**config.mk**
```make
export PLATFORM = ihp-sg13g2
export DESIGN_NAME = m_div_unit_flat
export DESIGN_NICKNAME = d
export VERILOG_FILES = /design/src/rtl/m_div_pkg.sv /design/src/rtl/m_div_unit_if.sv /design/src/rtl/m_div_step.sv /design/src/rtl/m_div_unit.sv /design/src/flat_wrapper.sv
export SDC_FILE = /design/constraint.sdc
export NUM_CORES = 1
export LEC_CHECK = 0
export ABC_AREA = 0
export ABC_CLOCK_PERIOD_IN_PS = 2300
export BUFFER_PORTS_ARGS = -buffer_cell sg13g2_buf_2
export CORE_UTILIZATION = 55
export CTS_CLUSTER_SIZE = 8
export DETAILED_ROUTE_END_ITERATION = 7
export PLACE_DENSITY = 0.78
export SKIP_LAST_GASP = 1
export SYNTH_ARGS = -nofsm -noshare
export SYNTH_HDL_FRONTEND = slang
export SYNTH_HIERARCHICAL = 1
export SYNTH_SLANG_ARGS = --single-unit
```
**constraint.sdc**
```tcl
create_clock -name clk -period 2.3 [get_ports clk]
set_input_delay 0.23 -clock clk [delete_from_list [all_inputs] [get_ports clk]]
set_output_delay 0.23 -clock clk [all_outputs]
set_load 0.02 [all_outputs]
```
**src/rtl/m_div_pkg.sv**
```systemverilog
// Shared types and helpers for the iterative M-extension divider.
package m_div_pkg;

  typedef enum logic [1:0] {
    OpDiv  = 2'b00,
    OpDivu = 2'b01,
    OpRem  = 2'b10,
    OpRemu = 2'b11
  } div_op_e;

  typedef enum logic [1:0] {
    StIdle,
    StCalc,
    StFixup,
    StDone
  } div_state_e;

  function automatic logic is_signed_op(div_op_e op);
    return ~op[0];
  endfunction

  function automatic logic is_rem_op(div_op_e op);
    return op[1];
  endfunction

endpackage

```
**src/rtl/m_div_unit_if.sv**
```systemverilog
// Request/response handshake bundle of the divider; slave = divider, master = issuer.
interface m_div_unit_if
  import m_div_pkg::*;
#(
  parameter int unsigned XLEN  = 32,
  parameter int unsigned TAG_W = 5
) ();

  logic             flush;
  logic             in_valid;
  logic             in_ready;
  div_op_e          in_op;
  logic [XLEN-1:0]  in_dividend;
  logic [XLEN-1:0]  in_divisor;
  logic [TAG_W-1:0] in_tag;
  logic             out_valid;
  logic             out_ready;
  logic [XLEN-1:0]  out_result;
  logic [TAG_W-1:0] out_tag;
  logic             out_div_zero;
  logic             out_overflow;
  logic             busy;

  modport slave (
    input  flush, in_valid, in_op, in_dividend, in_divisor, in_tag, out_ready,
    output in_ready, out_valid, out_result, out_tag, out_div_zero, out_overflow, busy
  );

  modport master (
    output flush, in_valid, in_op, in_dividend, in_divisor, in_tag, out_ready,
    input  in_ready, out_valid, out_result, out_tag, out_div_zero, out_overflow, busy
  );

endinterface

```
**src/rtl/m_div_step.sv**
```systemverilog
// One restoring shift-subtract step: remainder lives in the upper half of pr, dividend
// bits shift out of the lower half.
module m_div_step #(
  parameter int unsigned XLEN = 32
) (
  input  logic [2*XLEN-1:0] pr_i,
  input  logic [XLEN-1:0]   divisor_i,
  input  logic [XLEN-1:0]   quo_i,
  output logic [2*XLEN-1:0] pr_o,
  output logic [XLEN-1:0]   quo_o
);

  logic [XLEN:0]   trial;
  logic [XLEN:0]   diff;
  logic [XLEN-1:0] upper;
  logic            q_bit;

  always_comb begin
    // One extra bit: the shifted remainder may reach 2*divisor - 1.
    trial = pr_i[2*XLEN-1:XLEN-1];
    diff  = trial - {1'b0, divisor_i};
    q_bit = (trial >= {1'b0, divisor_i});
    upper = q_bit ? diff[XLEN-1:0] : trial[XLEN-1:0];
    pr_o  = {upper, pr_i[XLEN-2:0], 1'b0};
    quo_o = {quo_i[XLEN-2:0], q_bit};
  end

endmodule

```
**src/rtl/m_div_unit.sv**
```systemverilog
// Iterative signed/unsigned DIV/REM unit with tag return and flush.
// Optional M_DIV_EARLY_OUT_EN: trivial operand cases skip CALC and go straight to FIXUP.
module m_div_unit
  import m_div_pkg::*;
#(
  parameter int unsigned XLEN           = 32,
  parameter int unsigned BITS_PER_CYCLE = 1,
  parameter int unsigned TAG_W          = 5
) (
  input logic         clk,
  input logic         clr_n,
  m_div_unit_if.slave bus
);

  localparam int unsigned Steps = XLEN / BITS_PER_CYCLE;
  localparam int unsigned CntW  = (Steps > 1) ? $clog2(Steps) : 1;
  localparam logic [XLEN-1:0] MinNeg = {1'b1, {(XLEN-1){1'b0}}};

  div_state_e        state_q, state_d;
  div_op_e           op_q, op_d;
  logic [TAG_W-1:0]  tag_q, tag_d, otag_q, otag_d;
  logic              a_neg_q, a_neg_d, b_neg_q, b_neg_d;
  logic              dz_q, dz_d, ov_q, ov_d, odz_q, odz_d, oov_q, oov_d;
  logic [XLEN-1:0]   a_raw_q, a_raw_d, b_mag_q, b_mag_d, quo_q, quo_d, res_q, res_d;
  logic [2*XLEN-1:0] pr_q, pr_d;
  logic [CntW-1:0]   cnt_q, cnt_d;

  logic              in_ready, out_valid, sgn_in, a_neg_in, b_neg_in, dz_in, ov_in;
  logic [XLEN-1:0]   a_mag_in, b_mag_in, rem_mag, quo_fix, rem_fix, fix_result;

  logic [2*XLEN-1:0] pr_chain  [BITS_PER_CYCLE+1];
  logic [XLEN-1:0]   quo_chain [BITS_PER_CYCLE+1];

  assign pr_chain[0]  = pr_q;
  assign quo_chain[0] = quo_q;

  for (genvar g = 0; g < BITS_PER_CYCLE; g++) begin : g_step
    m_div_step #(.XLEN(XLEN)) u_step (
      .pr_i      (pr_chain[g]),
      .divisor_i (b_mag_q),
      .quo_i     (quo_chain[g]),
      .pr_o      (pr_chain[g+1]),
      .quo_o     (quo_chain[g+1])
    );
  end

  always_comb begin
    sgn_in   = is_signed_op(bus.in_op);
    a_neg_in = sgn_in & bus.in_dividend[XLEN-1];
    b_neg_in = sgn_in & bus.in_divisor[XLEN-1];
    a_mag_in = a_neg_in ? -bus.in_dividend : bus.in_dividend;
    b_mag_in = b_neg_in ? -bus.in_divisor : bus.in_divisor;
    dz_in    = (bus.in_divisor == '0);
    ov_in    = sgn_in && (bus.in_dividend == MinNeg) && (bus.in_divisor == '1);
  end

  // Sign restoration and special-case override of the magnitude result.
  always_comb begin
    rem_mag = pr_q[2*XLEN-1:XLEN];
    quo_fix = (a_neg_q ^ b_neg_q) ? -quo_q : quo_q;
    rem_fix = a_neg_q ? -rem_mag : rem_mag;
    if (dz_q) begin
      fix_result = is_rem_op(op_q) ? a_raw_q : '1;
    end else if (ov_q) begin
      fix_result = is_rem_op(op_q) ? '0 : a_raw_q;
    end else begin
      fix_result = is_rem_op(op_q) ? rem_fix : quo_fix;
    end
  end

  always_comb begin
    state_d   = state_q;
    op_d      = op_q;
    tag_d     = tag_q;
    a_neg_d   = a_neg_q;
    b_neg_d   = b_neg_q;
    dz_d      = dz_q;
    ov_d      = ov_q;
    a_raw_d   = a_raw_q;
    b_mag_d   = b_mag_q;
    pr_d      = pr_q;
    quo_d     = quo_q;
    cnt_d     = cnt_q;
    res_d     = res_q;
    otag_d    = otag_q;
    odz_d     = odz_q;
    oov_d     = oov_q;
    in_ready  = 1'b0;
    out_valid = 1'b0;

    unique case (state_q)
      StIdle: in_ready = ~bus.flush;
      StCalc: begin
        pr_d  = pr_chain[BITS_PER_CYCLE];
        quo_d = quo_chain[BITS_PER_CYCLE];
        cnt_d = cnt_q + 1'b1;
        if (cnt_q == CntW'(Steps - 1)) state_d = StFixup;
      end
      StFixup: begin
        res_d   = fix_result;
        otag_d  = tag_q;
        odz_d   = dz_q;
        oov_d   = ov_q;
        state_d = StDone;
      end
      StDone: begin
        out_valid = ~bus.flush;
        in_ready  = bus.out_ready & ~bus.flush;
        if (bus.out_ready) state_d = StIdle;
      end
      default: state_d = StIdle;
    endcase

    if (in_ready && bus.in_valid) begin
      op_d    = bus.in_op;
      tag_d   = bus.in_tag;
      a_neg_d = a_neg_in;
      b_neg_d = b_neg_in;
      dz_d    = dz_in;
      ov_d    = ov_in;
      a_raw_d = bus.in_dividend;
      b_mag_d = b_mag_in;
      pr_d    = {{XLEN{1'b0}}, a_mag_in};
      quo_d   = '0;
      cnt_d   = '0;
      state_d = StCalc;
`ifdef M_DIV_EARLY_OUT_EN
      // Preload the magnitude quotient/remainder so FIXUP sees what CALC would produce.
      if (dz_in || ov_in || (b_mag_in == XLEN'(1))) begin
        quo_d   = a_mag_in;
        pr_d    = '0;
        state_d = StFixup;
      end else if (a_mag_in < b_mag_in) begin
        quo_d   = '0;
        pr_d    = {a_mag_in, {XLEN{1'b0}}};
        state_d = StFixup;
      end
`endif
    end

    if (bus.flush) state_d = StIdle;
  end

  always_ff @(posedge clk or negedge clr_n) begin
    if (!clr_n) begin
      state_q <= StIdle;
      op_q    <= OpDiv;
      tag_q   <= '0;
      a_neg_q <= 1'b0;
      b_neg_q <= 1'b0;
      dz_q    <= 1'b0;
      ov_q    <= 1'b0;
      a_raw_q <= '0;
      b_mag_q <= '0;
      pr_q    <= '0;
      quo_q   <= '0;
      cnt_q   <= '0;
      res_q   <= '0;
      otag_q  <= '0;
      odz_q   <= 1'b0;
      oov_q   <= 1'b0;
    end else begin
      state_q <= state_d;
      op_q    <= op_d;
      tag_q   <= tag_d;
      a_neg_q <= a_neg_d;
      b_neg_q <= b_neg_d;
      dz_q    <= dz_d;
      ov_q    <= ov_d;
      a_raw_q <= a_raw_d;
      b_mag_q <= b_mag_d;
      pr_q    <= pr_d;
      quo_q   <= quo_d;
      cnt_q   <= cnt_d;
      res_q   <= res_d;
      otag_q  <= otag_d;
      odz_q   <= odz_d;
      oov_q   <= oov_d;
    end
  end

  assign bus.in_ready     = in_ready;
  assign bus.out_valid    = out_valid;
  assign bus.out_result   = res_q;
  assign bus.out_tag      = otag_q;
  assign bus.out_div_zero = odz_q & out_valid;
  assign bus.out_overflow = oov_q & out_valid;
  assign bus.busy         = (state_q != StIdle);

endmodule

```
**src/flat_wrapper.sv**
```systemverilog
// flat-port wrapper written by rule: the top's interface ports become plain ports
module m_div_unit_flat import m_div_pkg::*;
#(
  parameter int unsigned XLEN           = 32,
  parameter int unsigned BITS_PER_CYCLE = 1,
  parameter int unsigned TAG_W          = 5
)
  (clk, clr_n, bus_flush, bus_in_valid, bus_in_op, bus_in_dividend, bus_in_divisor, bus_in_tag, bus_out_ready, bus_in_ready, bus_out_valid, bus_out_result, bus_out_tag, bus_out_div_zero, bus_out_overflow, bus_busy);
  m_div_unit_if #(.XLEN(XLEN), .TAG_W(TAG_W)) bus_i ();
  input logic clk;
  input logic clr_n;
  input wire logic [$bits(bus_i.flush)-1:0] bus_flush;
  input wire logic [$bits(bus_i.in_valid)-1:0] bus_in_valid;
  input wire logic [$bits(bus_i.in_op)-1:0] bus_in_op;
  input wire logic [$bits(bus_i.in_dividend)-1:0] bus_in_dividend;
  input wire logic [$bits(bus_i.in_divisor)-1:0] bus_in_divisor;
  input wire logic [$bits(bus_i.in_tag)-1:0] bus_in_tag;
  input wire logic [$bits(bus_i.out_ready)-1:0] bus_out_ready;
  output wire logic [$bits(bus_i.in_ready)-1:0] bus_in_ready;
  output wire logic [$bits(bus_i.out_valid)-1:0] bus_out_valid;
  output wire logic [$bits(bus_i.out_result)-1:0] bus_out_result;
  output wire logic [$bits(bus_i.out_tag)-1:0] bus_out_tag;
  output wire logic [$bits(bus_i.out_div_zero)-1:0] bus_out_div_zero;
  output wire logic [$bits(bus_i.out_overflow)-1:0] bus_out_overflow;
  output wire logic [$bits(bus_i.busy)-1:0] bus_busy;
  assign bus_i.flush = bus_flush;
  assign bus_i.in_valid = bus_in_valid;
  assign bus_i.in_op = bus_in_op;
  assign bus_i.in_dividend = bus_in_dividend;
  assign bus_i.in_divisor = bus_in_divisor;
  assign bus_i.in_tag = bus_in_tag;
  assign bus_i.out_ready = bus_out_ready;
  assign bus_in_ready = bus_i.in_ready;
  assign bus_out_valid = bus_i.out_valid;
  assign bus_out_result = bus_i.out_result;
  assign bus_out_tag = bus_i.out_tag;
  assign bus_out_div_zero = bus_i.out_div_zero;
  assign bus_out_overflow = bus_i.out_overflow;
  assign bus_busy = bus_i.busy;
  m_div_unit #(.XLEN(XLEN), .BITS_PER_CYCLE(BITS_PER_CYCLE), .TAG_W(TAG_W)) u_core (.clk(clk), .clr_n(clr_n), .bus(bus_i));
endmodule
```
==> results.toml, run 1 <==
[power_and_ir_drop]
pwr-share-seq_pct = 44.3
pwr-share-clk_pct = 21.0
power_mw = 14.4
combPwrFrac_pct = 34.7
p_leak_nw = 1390
power.share.switching_pct = 30.7
ir_drop_mv = 12.4
power.internal_mw = 9.95
p_per_area_nw_per_um2 = 467
p_sw_mw = 4.42

[floorplan]
fp.dieH_um = 262
rows = 59
top_level_ports = 118
die-area_um2 = 68400
die_x_um = 262
coreArea_um2 = 50400
initial_core_util_pct = 56.0
taps = 0

[timing]
drv_fanout = 0
fin_hold_ws_ns = 0.0760
slew_headroom_pct = 80.2
period_needed_ns = 2.37
finalClockSkew_ns = 0.0151
finalSetupViolCount = 17
finalHoldViolCount = 0
setup_ws_ns = -0.0726
rsz0062_at_grt = "true"
fin_crit_sh_pct = 103
fin_setup_tns_ns = -0.403
finalMaxSlewViolations = 0
max_freq_mhz = 421
worst_pin_slew_ns = 0.498

[clocking]
clk_latency_ns = 0.31
cts_sinks = 216
clock_path_buffers = 3
hold_buffers = 0
htreeDepth = 2
cts_root_buf = "buf_8"
cts_buffers = 32
clk_pin_slew_worst_paths_ns = 0.03
cts_tree = "done"

[setup_path]
crit_type = "flop to flop"
cp.required_ns = 2.46
path_cells = "xor2_1, nor4_2, nand3_1, nor2_1, or4_1, o21ai_1, buf_2, nand4_1, and4_2, a21o_2, buf_1, nand3_1, xnor2_1, inv_1, o21ai_1"
critPathArrivalTime_ns = 2.53
crit_path_max_fanout = 8
start_kind = "flop"
critPathCaptureType = "flop"
slowest_stage = "nor4_2"
slowest_delay_ns = 0.22
reg2reg_depth = 15

[logic_synthesis]
syn_nets = 2093
synth-seq-cells = 216
ys_seq_area_share_pct = 37.5
synthCells = 2017
syn_avg_cell_area_um2 = 14.0
yosysWarnings = 5
syn_area_um2 = 28200
synth_cell_types = 40

[global_routing]
grt_overflow = 0
metal3_usage_pct = 18.2
grt_pass1_vias = 14323
grt_usage_pct = 11.6
grt.busiest_layer = "Metal2"
grt_max_degree = 9
grt_use_metal2_pct = 28.6
grt_pass1_wl_mm = 96.0
use_metal4_pct = 0.631
antenna_found_initial = 0

[place]
dp_cells = 2144
gp_congestion = 0.545
dpl_cell_area_um2 = 28900
place_hpwl_mm = 49.6
port_buffers = 117

[drt]
drt_pass1_iterations = 5
ant_nets = 0
drc = 0
vias = 15221
routed_via_density = 6.88
wl_per_cell_um = 28.2
wl_mm = 62.4
drtIter0Drc = 1139

[cells_and_area]
antennaDiodeCount = 0
nNetsFinal = 2289
drive_gt1_share_pct = 10.6
area_growth_pct = 9.14
fillerInstances = 2702
finalInstanceArea_um2 = 30800
final_cells = 2212
multi_input_area_um2 = 14800
seq_area_um2 = 10600

[min_path]
min_path_type = "input pin to flop"
whs_path_depth = 2

[run_status]
status = "finished with violations"
violations = "negative setup slack"

[run]
drv_cap = 0
## power by group through the flow
stage / logic (mW) / clock network (mW) / registers, mW
floorplan: 3.79 / 0 / 6.29
global placement: 4.48 / 0 / 6.36
detailed placement: 4.60 / 0 / 6.39
CTS: 4.64 / 3.02 / 6.35
global route: 5.44 / 3.16 / 6.43
finish: 4.98 / 3.02 / 6.37
## registers in the layout, indices dropped and copies added (netlist names)
signal / cells
u_core/cnt_q: 5
u_core/quo_q: 32
u_core/dz_q: 1
u_core/a_neg_q: 1
u_core/b_neg_q: 1
u_core/pr_q: 64
u_core/a_raw_q: 32
u_core/bus.out_result: 32
u_core/b_mag_q: 32
u_core/state_q: 2
u_core/ov_q: 1
u_core/odz_q: 1
u_core/tag_q: 5
u_core/oov_q: 1
u_core/op_q: 1
u_core/bus.out_tag: 5
## final timing paths
path	startpoint	endpoint	slack (ns)
setup / recovery	u_core/b_mag_q[8]	u_core/pr_q[41]	-0.07
hold / removal	bus_flush	u_core/state_q[1]	0.08
setup reg to reg	u_core/b_mag_q[8]	u_core/pr_q[41]	-0.07
hold reg to reg	u_core/oov_q	u_core/oov_q	0.28
max in group asynchronous	clr_n	u_core/bus.out_result[2]	1.29
min in group asynchronous	clr_n	u_core/quo_q[1]	0.25
## cells in the mapped netlist, drive strengths merged
cell type / n / area share, %
buf: 225 / 7.4
nor2: 97 / 2.5
nor3: 71 / 2.5
or4: 9 / 0.46
dfrbpq: 216 / 37
xor2: 38 / 2.0
a22oi: 33 / 1.3
and2: 33 / 1.1
nand2: 142 / 3.7
nand3: 132 / 4.2
or3: 12 / 0.54
a21oi: 121 / 3.9
and4: 10 / 0.53
and3: 6 / 0.27
nand2b: 63 / 2.0
nand3b: 14 / 0.63
a221oi: 50 / 2.6
o21ai: 250 / 8.0
a21o: 18 / 0.82
nor2b: 53 / 1.7
nor4: 39 / 2.0
xnor2: 114 / 5.9
mux2: 51 / 3.3
inv: 161 / 3.1
or2: 19 / 0.63
tielo: 1 / 0.026
nand4: 39 / 1.5
## what timing repair did
item / CTS / global route
hold endpoints to repair: 0 / 0
setup endpoints to repair: 11 / 31
setup buffers: 3 / 32
resized for setup: 2 / 43
pin swaps: 6 / 49
## logic make-up (layout without fill, tap and decap cells)
family	Yosys count	after routing	share of synthesized area (%)
AO/OA/AOI/OAI	472	472	16.6
XOR/XNOR	152	152	7.82
buffers and inverters	386	581	10.6
flip-flops	216	216	37.5
multiplexers	51	51	3.28
other	1	1	0.0257
AND/OR/NAND/NOR	739	739	24.2
## critical path, delay by kind of cell, from the launching register on
kind / cells / cell delay (ns)
simple gates: 7 / 1.14
compound gates: 3 / 0.39
xor+xnor: 2 / 0.25
buf+inv: 3 / 0.25
flops: 1 / 0.20
## area by class of cell
type | instances | share of cell area [%]
Sequential cell | 216 | 34.4
Timing Repair Buffer | 387 | 10.2
Multi-Input combinational cell | 1414 | 48.0
Tie cell | 1 | 0.0236
Clock buffer | 33 | 4.51
Inverter | 161 | 2.85
## layout by cell type, fill, tap and decap left out, drive strengths merged, types with 12 or more instances in the layout
cell type	n
a21o	18
nor4	39
or3	12
and2	33
a22oi	33
xor2	38
nand4	39
nand2	142
or2	19
o21ai	250
a221oi	50
nor2	97
nand3	132
nand2b	63
nand3b	14
xnor2	114
mux2	51
nor2b	53
a21oi	121
nor3	71
inv	161
buf	420
dfrbpq	216
## per-stage QoR
stage	utilization, %	worst slack, ns
2_1_floorplan	-	0.168
3_5_place_dp	57.4	-0.0308
3_3_place_gp	57.4	0.0686
6_report	61.1	-0.0726
5_1_grt	61.1	-0.210
4_1_cts	60.2	-0.00126
## per-layer routing
| metal | share of wire [%] | vias up | wire, um |
|---|---|---|---|
| Metal5 | 0.087 | - | 54 |
| Metal4 | 7.2 | 6 | 4480 |
| Metal3 | 44 | 764 | 27300 |
| Metal2 | 49 | 7032 | 30600 |
| Metal1 | - | 7419 | - |
Note: power is estimated with default switching activity, not from simulation.
==> inputs of run 2 (changes only) <==
- CORE_ASPECT_RATIO: unset -> 1.25
==> run 2 against run 1 <==
Against the previous run:
- the flow now finishes without violations
- global-route usage decreased by 0.063 points
- setup slack better by 0.078 ns
- combinational power hardly changed
==> results.toml, run 2 (same netlist as run 1, synthesis figures left out) <==
[clocking]
cts_sinks = 216
cts_buffers = 32
clock_path_buffers = 3
clk_pin_slew_worst_paths_ns = 0.03
cts_tree = "done"
cts_root_buf = "buf_8"
clk_latency_ns = 0.31
hold_buffers = 0
htreeDepth = 2

[setup_path]
rr_startpoint = "u_core/b_mag_q[8]"
crit_path_max_fanout = 5
path_cells = "xor2_1, nor4_2, buf_1, nand4_1, a21oi_2, or4_1, o21ai_1, nand4_1, and4_2, a21o_2, buf_8, nand3_1, xnor2_1, inv_1, o21ai_1"
slowest_delay_ns = 0.24
slowest_stage = "nor4_2"
crit_type = "flop to flop"
cp.required_ns = 2.48
crit_family = "simple AND/OR/NAND/NOR gates"
start_kind = "flop"
crit_cells = 15
regToRegEndpoint = "u_core/pr_q[48]"
r2r_slack_ns = 0.006
critPathArrivalTime_ns = 2.47
reg2reg_depth = 15
cp.buffers_inverters = 3
critPathCaptureType = "flop"

[place]
port_buffers = 117
dp_cells = 2134
gp_congestion = 0.532
place_hpwl_mm = 49.1

[cells_and_area]
largest-register = "u_core/pr_q"
seq_area_um2 = 10600
antennaDiodeCount = 0
final_cells = 2211
multi_input_area_um2 = 14800
area_growth_pct = 9.24
drive_gt1_share_pct = 10.6
nNetsFinal = 2288
fillerInstances = 2685
layout_common_cells = "o21ai_1 (250), buf_1 (247), dfrbpq_1 (205)"
largest_reg_flops = 64
final_common_cell = "o21ai_1"

[global_routing]
grt_usage_pct = 11.5
antenna_found_initial = 0
grt_max_degree = 9
grt_pass1_wl_mm = 96.2
grt_pass1_vias = 14135
grt_overflow = 0

[run]
drv_cap = 0

[power_and_ir_drop]
ir_drop_mv = 17.6
p_per_area_nw_per_um2 = 466
p_leak_nw = 1390
power_mw = 14.4

[run_status]
status = "finished, final reports clean"

[timing]
finalSetupViolCount = 0
drv_fanout = 0
finalClockSkew_ns = 0.0129
period_needed_ns = 2.29
max_freq_mhz = 436
fin_crit_sh_pct = 99.8
finalHoldViolCount = 0
worst_pin_slew_ns = 0.514
slew_headroom_pct = 79.5
finalMaxSlewViolations = 0
rsz0062_at_grt = "true"

[floorplan]
fp.dieH_um = 288
coreArea_um2 = 50400
rows = 66
taps = 0
die_x_um = 238
die-area_um2 = 68500
top_level_ports = 118
initial_core_util_pct = 56.0

[drt]
drt_pass1_iterations = 5
routed_via_density = 6.91
wl_mm = 62.1
drc = 0
drtIter0Drc = 1305
metal2_length_mm = 31.9
vias = 15271
ant_nets = 0
wl_metal4_mm = 5.29
wl_per_cell_um = 28.1
dr_wl_metal3_mm = 24.9

[min_path]
whs_path_depth = 2
min_from = "bus_flush"
min_to = "u_core/state_q[1]"
min_path_type = "input pin to flop"
-- run 2: changes by cell type in the layout (fill, tap and decap cells not counted), moves of 3 or more --
cell	change
dfrbpq_2	-3
buf_1	-3
buf_2	-4
dfrbpq_1	+3
buf_4	+4
-- run 2: how the worst max path moves through the flow --
stage,slack [ns],startpoint,to
2_1_floorplan,0.17,u_core/pr_q[42],u_core/pr_q[39]
3_3_place_gp,0.05,u_core/b_mag_q[11],u_core/pr_q[38]
3_5_place_dp,-0.08,u_core/pr_q[42],u_core/pr_q[42]
4_1_cts,0.001,u_core/b_mag_q[1],u_core/pr_q[59]
5_1_grt,-0.14,u_core/b_mag_q[8],u_core/pr_q[57]
6_report,0.006,u_core/b_mag_q[8],u_core/pr_q[48]
-- run 2: where the power goes --
part,switching (mW),total [mW],internal (mW)
combinational,2.87,5.00,2.13
sequential,0.434,6.37,5.93
clock,1.07,2.99,1.92
-- run 2: area by class of cell --
class / instances / area share [%]
repair buffers: 386 / 10.3
inverters: 161 / 2.85
tie cells: 1 / 0.0235
multi-input cells: 1414 / 47.9
clock buffers: 33 / 4.50
flip-flops and latches: 216 / 34.4
-- run 2: per-stage QoR --
stage               setup slack [ns]  hold WS [ns]  setup TNS [ns]  utilization [%]  cell area (um2)
global placement              0.0531         0.272               0             57.3            28900
finish                       0.00563        0.0754               0             61.1            30800
detailed placement           -0.0821         0.275          -0.509             57.3            28900
floorplan                      0.168         0.260               0                -            28200
global route                  -0.141        0.0335           -2.86             61.1            30800
CTS                          0.00146        0.0451               0             60.2            30400
-- run 2: repair_timing --
item,in CTS,in global routing
gates cloned,0,0
resized for setup,2,39
endpoints found under the setup margin,20,31
pin swaps,5,38
setup buffers,7,39
-- run 2: worst reg2reg max path, stage delays in order, from the launching register on --
cell and delay (ns):
dfrbpq_2 0.19, xor2_1 0.13, nor4_2 0.24, buf_1 0.13, nand4_1 0.12, a21oi_2 0.10
or4_1 0.15, o21ai_1 0.14, nand4_1 0.08, and4_2 0.20, a21o_2 0.17, buf_8 0.10
nand3_1 0.11, xnor2_1 0.14, inv_1 0.06, o21ai_1 0.09
-- run 2: layer usage --
| layer | GRT usage (%) | part of all wire [%] | vias up |
|---|---|---|---|
| Metal4 | 0.941 | 8.5 | 14 |
| Metal3 | 16.4 | 40 | 825 |
| Metal2 | 30.3 | 51 | 7001 |
| Metal1 | - | - | 7431 |
| Metal5 | 0 | 0.085 | - |
==> inputs of run 3 (changes only) <==
- REMOVE_ABC_BUFFERS: unset -> 1
==> run 3 against run 2 <==
Against the previous run:
- the run now ends with negative setup slack unresolved
- register-to-register slack got worse by 0.07 ns
- global-route usage shrank 0.11 points
- first-iteration DRC count up 8.6%
- combinational power grew 2%
- count of clock-buffer cells in the layout stayed put
- maximum frequency decreased by 2.9%
- sequential power barely moved
- sequential cell count did not move
- clock power barely moved
- die area unchanged
- sequential share of layout area up 0.068 points
- clock skew fell by 0.0062 ns
- critical path type unchanged
- highest routed layer unchanged
==> results.toml, run 3 (same netlist as run 1, synthesis figures left out) <==
[run_status]
status = "finished with violations"
violations = "negative setup slack"

[power_and_ir_drop]
ir_drop_mv = 18.3
p_per_area_nw_per_um2 = 471
power.internal_mw = 10.0
power.share.switching_pct = 30.8
power_mw = 14.5
p_leak_nw = 1400
pwr-share-clk_pct = 20.8
combPwrFrac_pct = 35.2
pwr-share-seq_pct = 44.0
p_sw_mw = 4.46

[timing]
fin_crit_sh_pct = 103
finalMaxSlewViolations = 0
period_needed_ns = 2.36
fin_hold_ws_ns = 0.0660
worst_pin_slew_ns = 0.466
rsz0062_at_grt = "true"
setup_ws_ns = -0.0619
drv_fanout = 0
slew_headroom_pct = 81.4
max_freq_mhz = 423
finalClockSkew_ns = 0.00672
fin_setup_tns_ns = -0.166
finalSetupViolCount = 8
finalHoldViolCount = 0

[global_routing]
grt_pass1_vias = 14238
grt_usage_pct = 11.4
grt_max_degree = 9
grt_overflow = 0
antenna_found_initial = 0
grt_pass1_wl_mm = 95.3

[cells_and_area]
antennaDiodeCount = 0
fin_util_pct = 61.0
final_common_cell = "o21ai_1"
layout_common_cells = "o21ai_1 (250), buf_1 (237), dfrbpq_1 (209)"
final_cells = 2203
largest-register = "u_core/pr_q"
fillerInstances = 2700
area_growth_pct = 8.95
nNetsFinal = 2280
drive_gt1_share_pct = 10.4
finalInstanceArea_um2 = 30700
largest_reg_flops = 64

[floorplan]
coreArea_um2 = 50400
die-area_um2 = 68500
taps = 0
fp.dieH_um = 288
top_level_ports = 118
initial_core_util_pct = 56.0
rows = 66
die_x_um = 238

[clocking]
clock_path_buffers = 3
clk_latency_ns = 0.31
clk_pin_slew_worst_paths_ns = 0.03
hold_buffers = 0
cts_root_buf = "buf_8"
cts_buffers = 32
cts_sinks = 216
cts_tree = "done"
htreeDepth = 2

[setup_path]
cp.buffers_inverters = 4
crit_family = "simple AND/OR/NAND/NOR gates"
regToRegEndpoint = "u_core/pr_q[53]"
cp.required_ns = 2.48
crit_cells = 16
r2r_slack_ns = -0.06
path_cells = "nand3b_1, nand3_1, a21o_1, a21oi_2, or4_1, o21ai_1, buf_2, nand4_1, and4_2, a21o_2, buf_2, buf_8, and4_2, nor4_2, inv_1, o21ai_1"
critPathCaptureType = "flop"
critPathArrivalTime_ns = 2.54
reg2reg_depth = 16
start_kind = "flop"
crit_path_max_fanout = 6
slowest_delay_ns = 0.28
rr_startpoint = "u_core/b_mag_q[0]"
crit_type = "flop to flop"
setup.worst_path.start = "u_core/b_mag_q[0]"
slowest_stage = "or4_1"

[min_path]
min_from = "bus_flush"
min_path_type = "input pin to flop"
min_to = "u_core/state_q[1]"
whs_path_depth = 2

[drt]
drc = 0
routed_via_density = 6.95
wl_mm = 62.4
drtIter0Drc = 1417
ant_nets = 0
vias = 15304
drt_pass1_iterations = 5
wl_per_cell_um = 28.3

[run]
drv_cap = 0

[place]
place_hpwl_mm = 49.1
dp_slack_ns = 0.0263
dpl_cell_area_um2 = 28900
port_buffers = 117
gp_congestion = 0.545
dp_cells = 2141
-- run 3: power by group through the flow --
| stage | logic (mW) | clock network (mW) | registers, mW |
|---|---|---|---|
| CTS | 4.73 | 3.02 | 6.35 |
| global placement | 4.55 | 0 | 6.37 |
| global route | 5.54 | 3.16 | 6.42 |
| finish | 5.09 | 3.01 | 6.36 |
| floorplan | 3.16 | 0 | 6.42 |
| detailed placement | 4.68 | 0 | 6.39 |
-- run 3: timing repair --
| item | in CTS | in global routing |
|---|---|---|
| endpoints found under the setup margin | 2 | 31 |
| setup buffers | 1 | 29 |
| resized for setup | 0 | 33 |
| pin swaps | 2 | 44 |
-- run 3: worst max path at each step --
stage	to
floorplan	u_core/pr_q[25]
global placement	u_core/pr_q[57]
detailed placement	u_core/pr_q[36]
CTS	u_core/pr_q[36]
global route	u_core/pr_q[53]
finish	u_core/pr_q[53]
-- run 3: worst reg2reg max path: stages (launching register included) --
cell and delay [ns]:
dfrbpq_2 0.19, nand3b_1 0.14, nand3_1 0.11, a21o_1 0.18, a21oi_2 0.09, or4_1 0.28
o21ai_1 0.11, buf_2 0.12, nand4_1 0.13, and4_2 0.15, a21o_2 0.18, buf_2 0.10
buf_8 0.08, and4_2 0.11, nor4_2 0.14, inv_1 0.06, o21ai_1 0.07
-- run 3: final cells by class --
cell class	count	area, um2	area share (%)
clock buffers	33	1390	4.51
inverters	161	878	2.86
multi-input cells	1414	14800	48.1
flip-flops and latches	216	10600	34.5
tie cells	1	7.26	0.0236
repair buffers	378	3100	10.1
-- run 3: layer usage --
metal	GRT usage, %	up-vias	wire length (um)
Metal5	0	-	78
Metal4	0.684	10	5020
Metal3	16.4	756	25200
Metal2	30.1	7121	32100
Metal1	-	7417	-
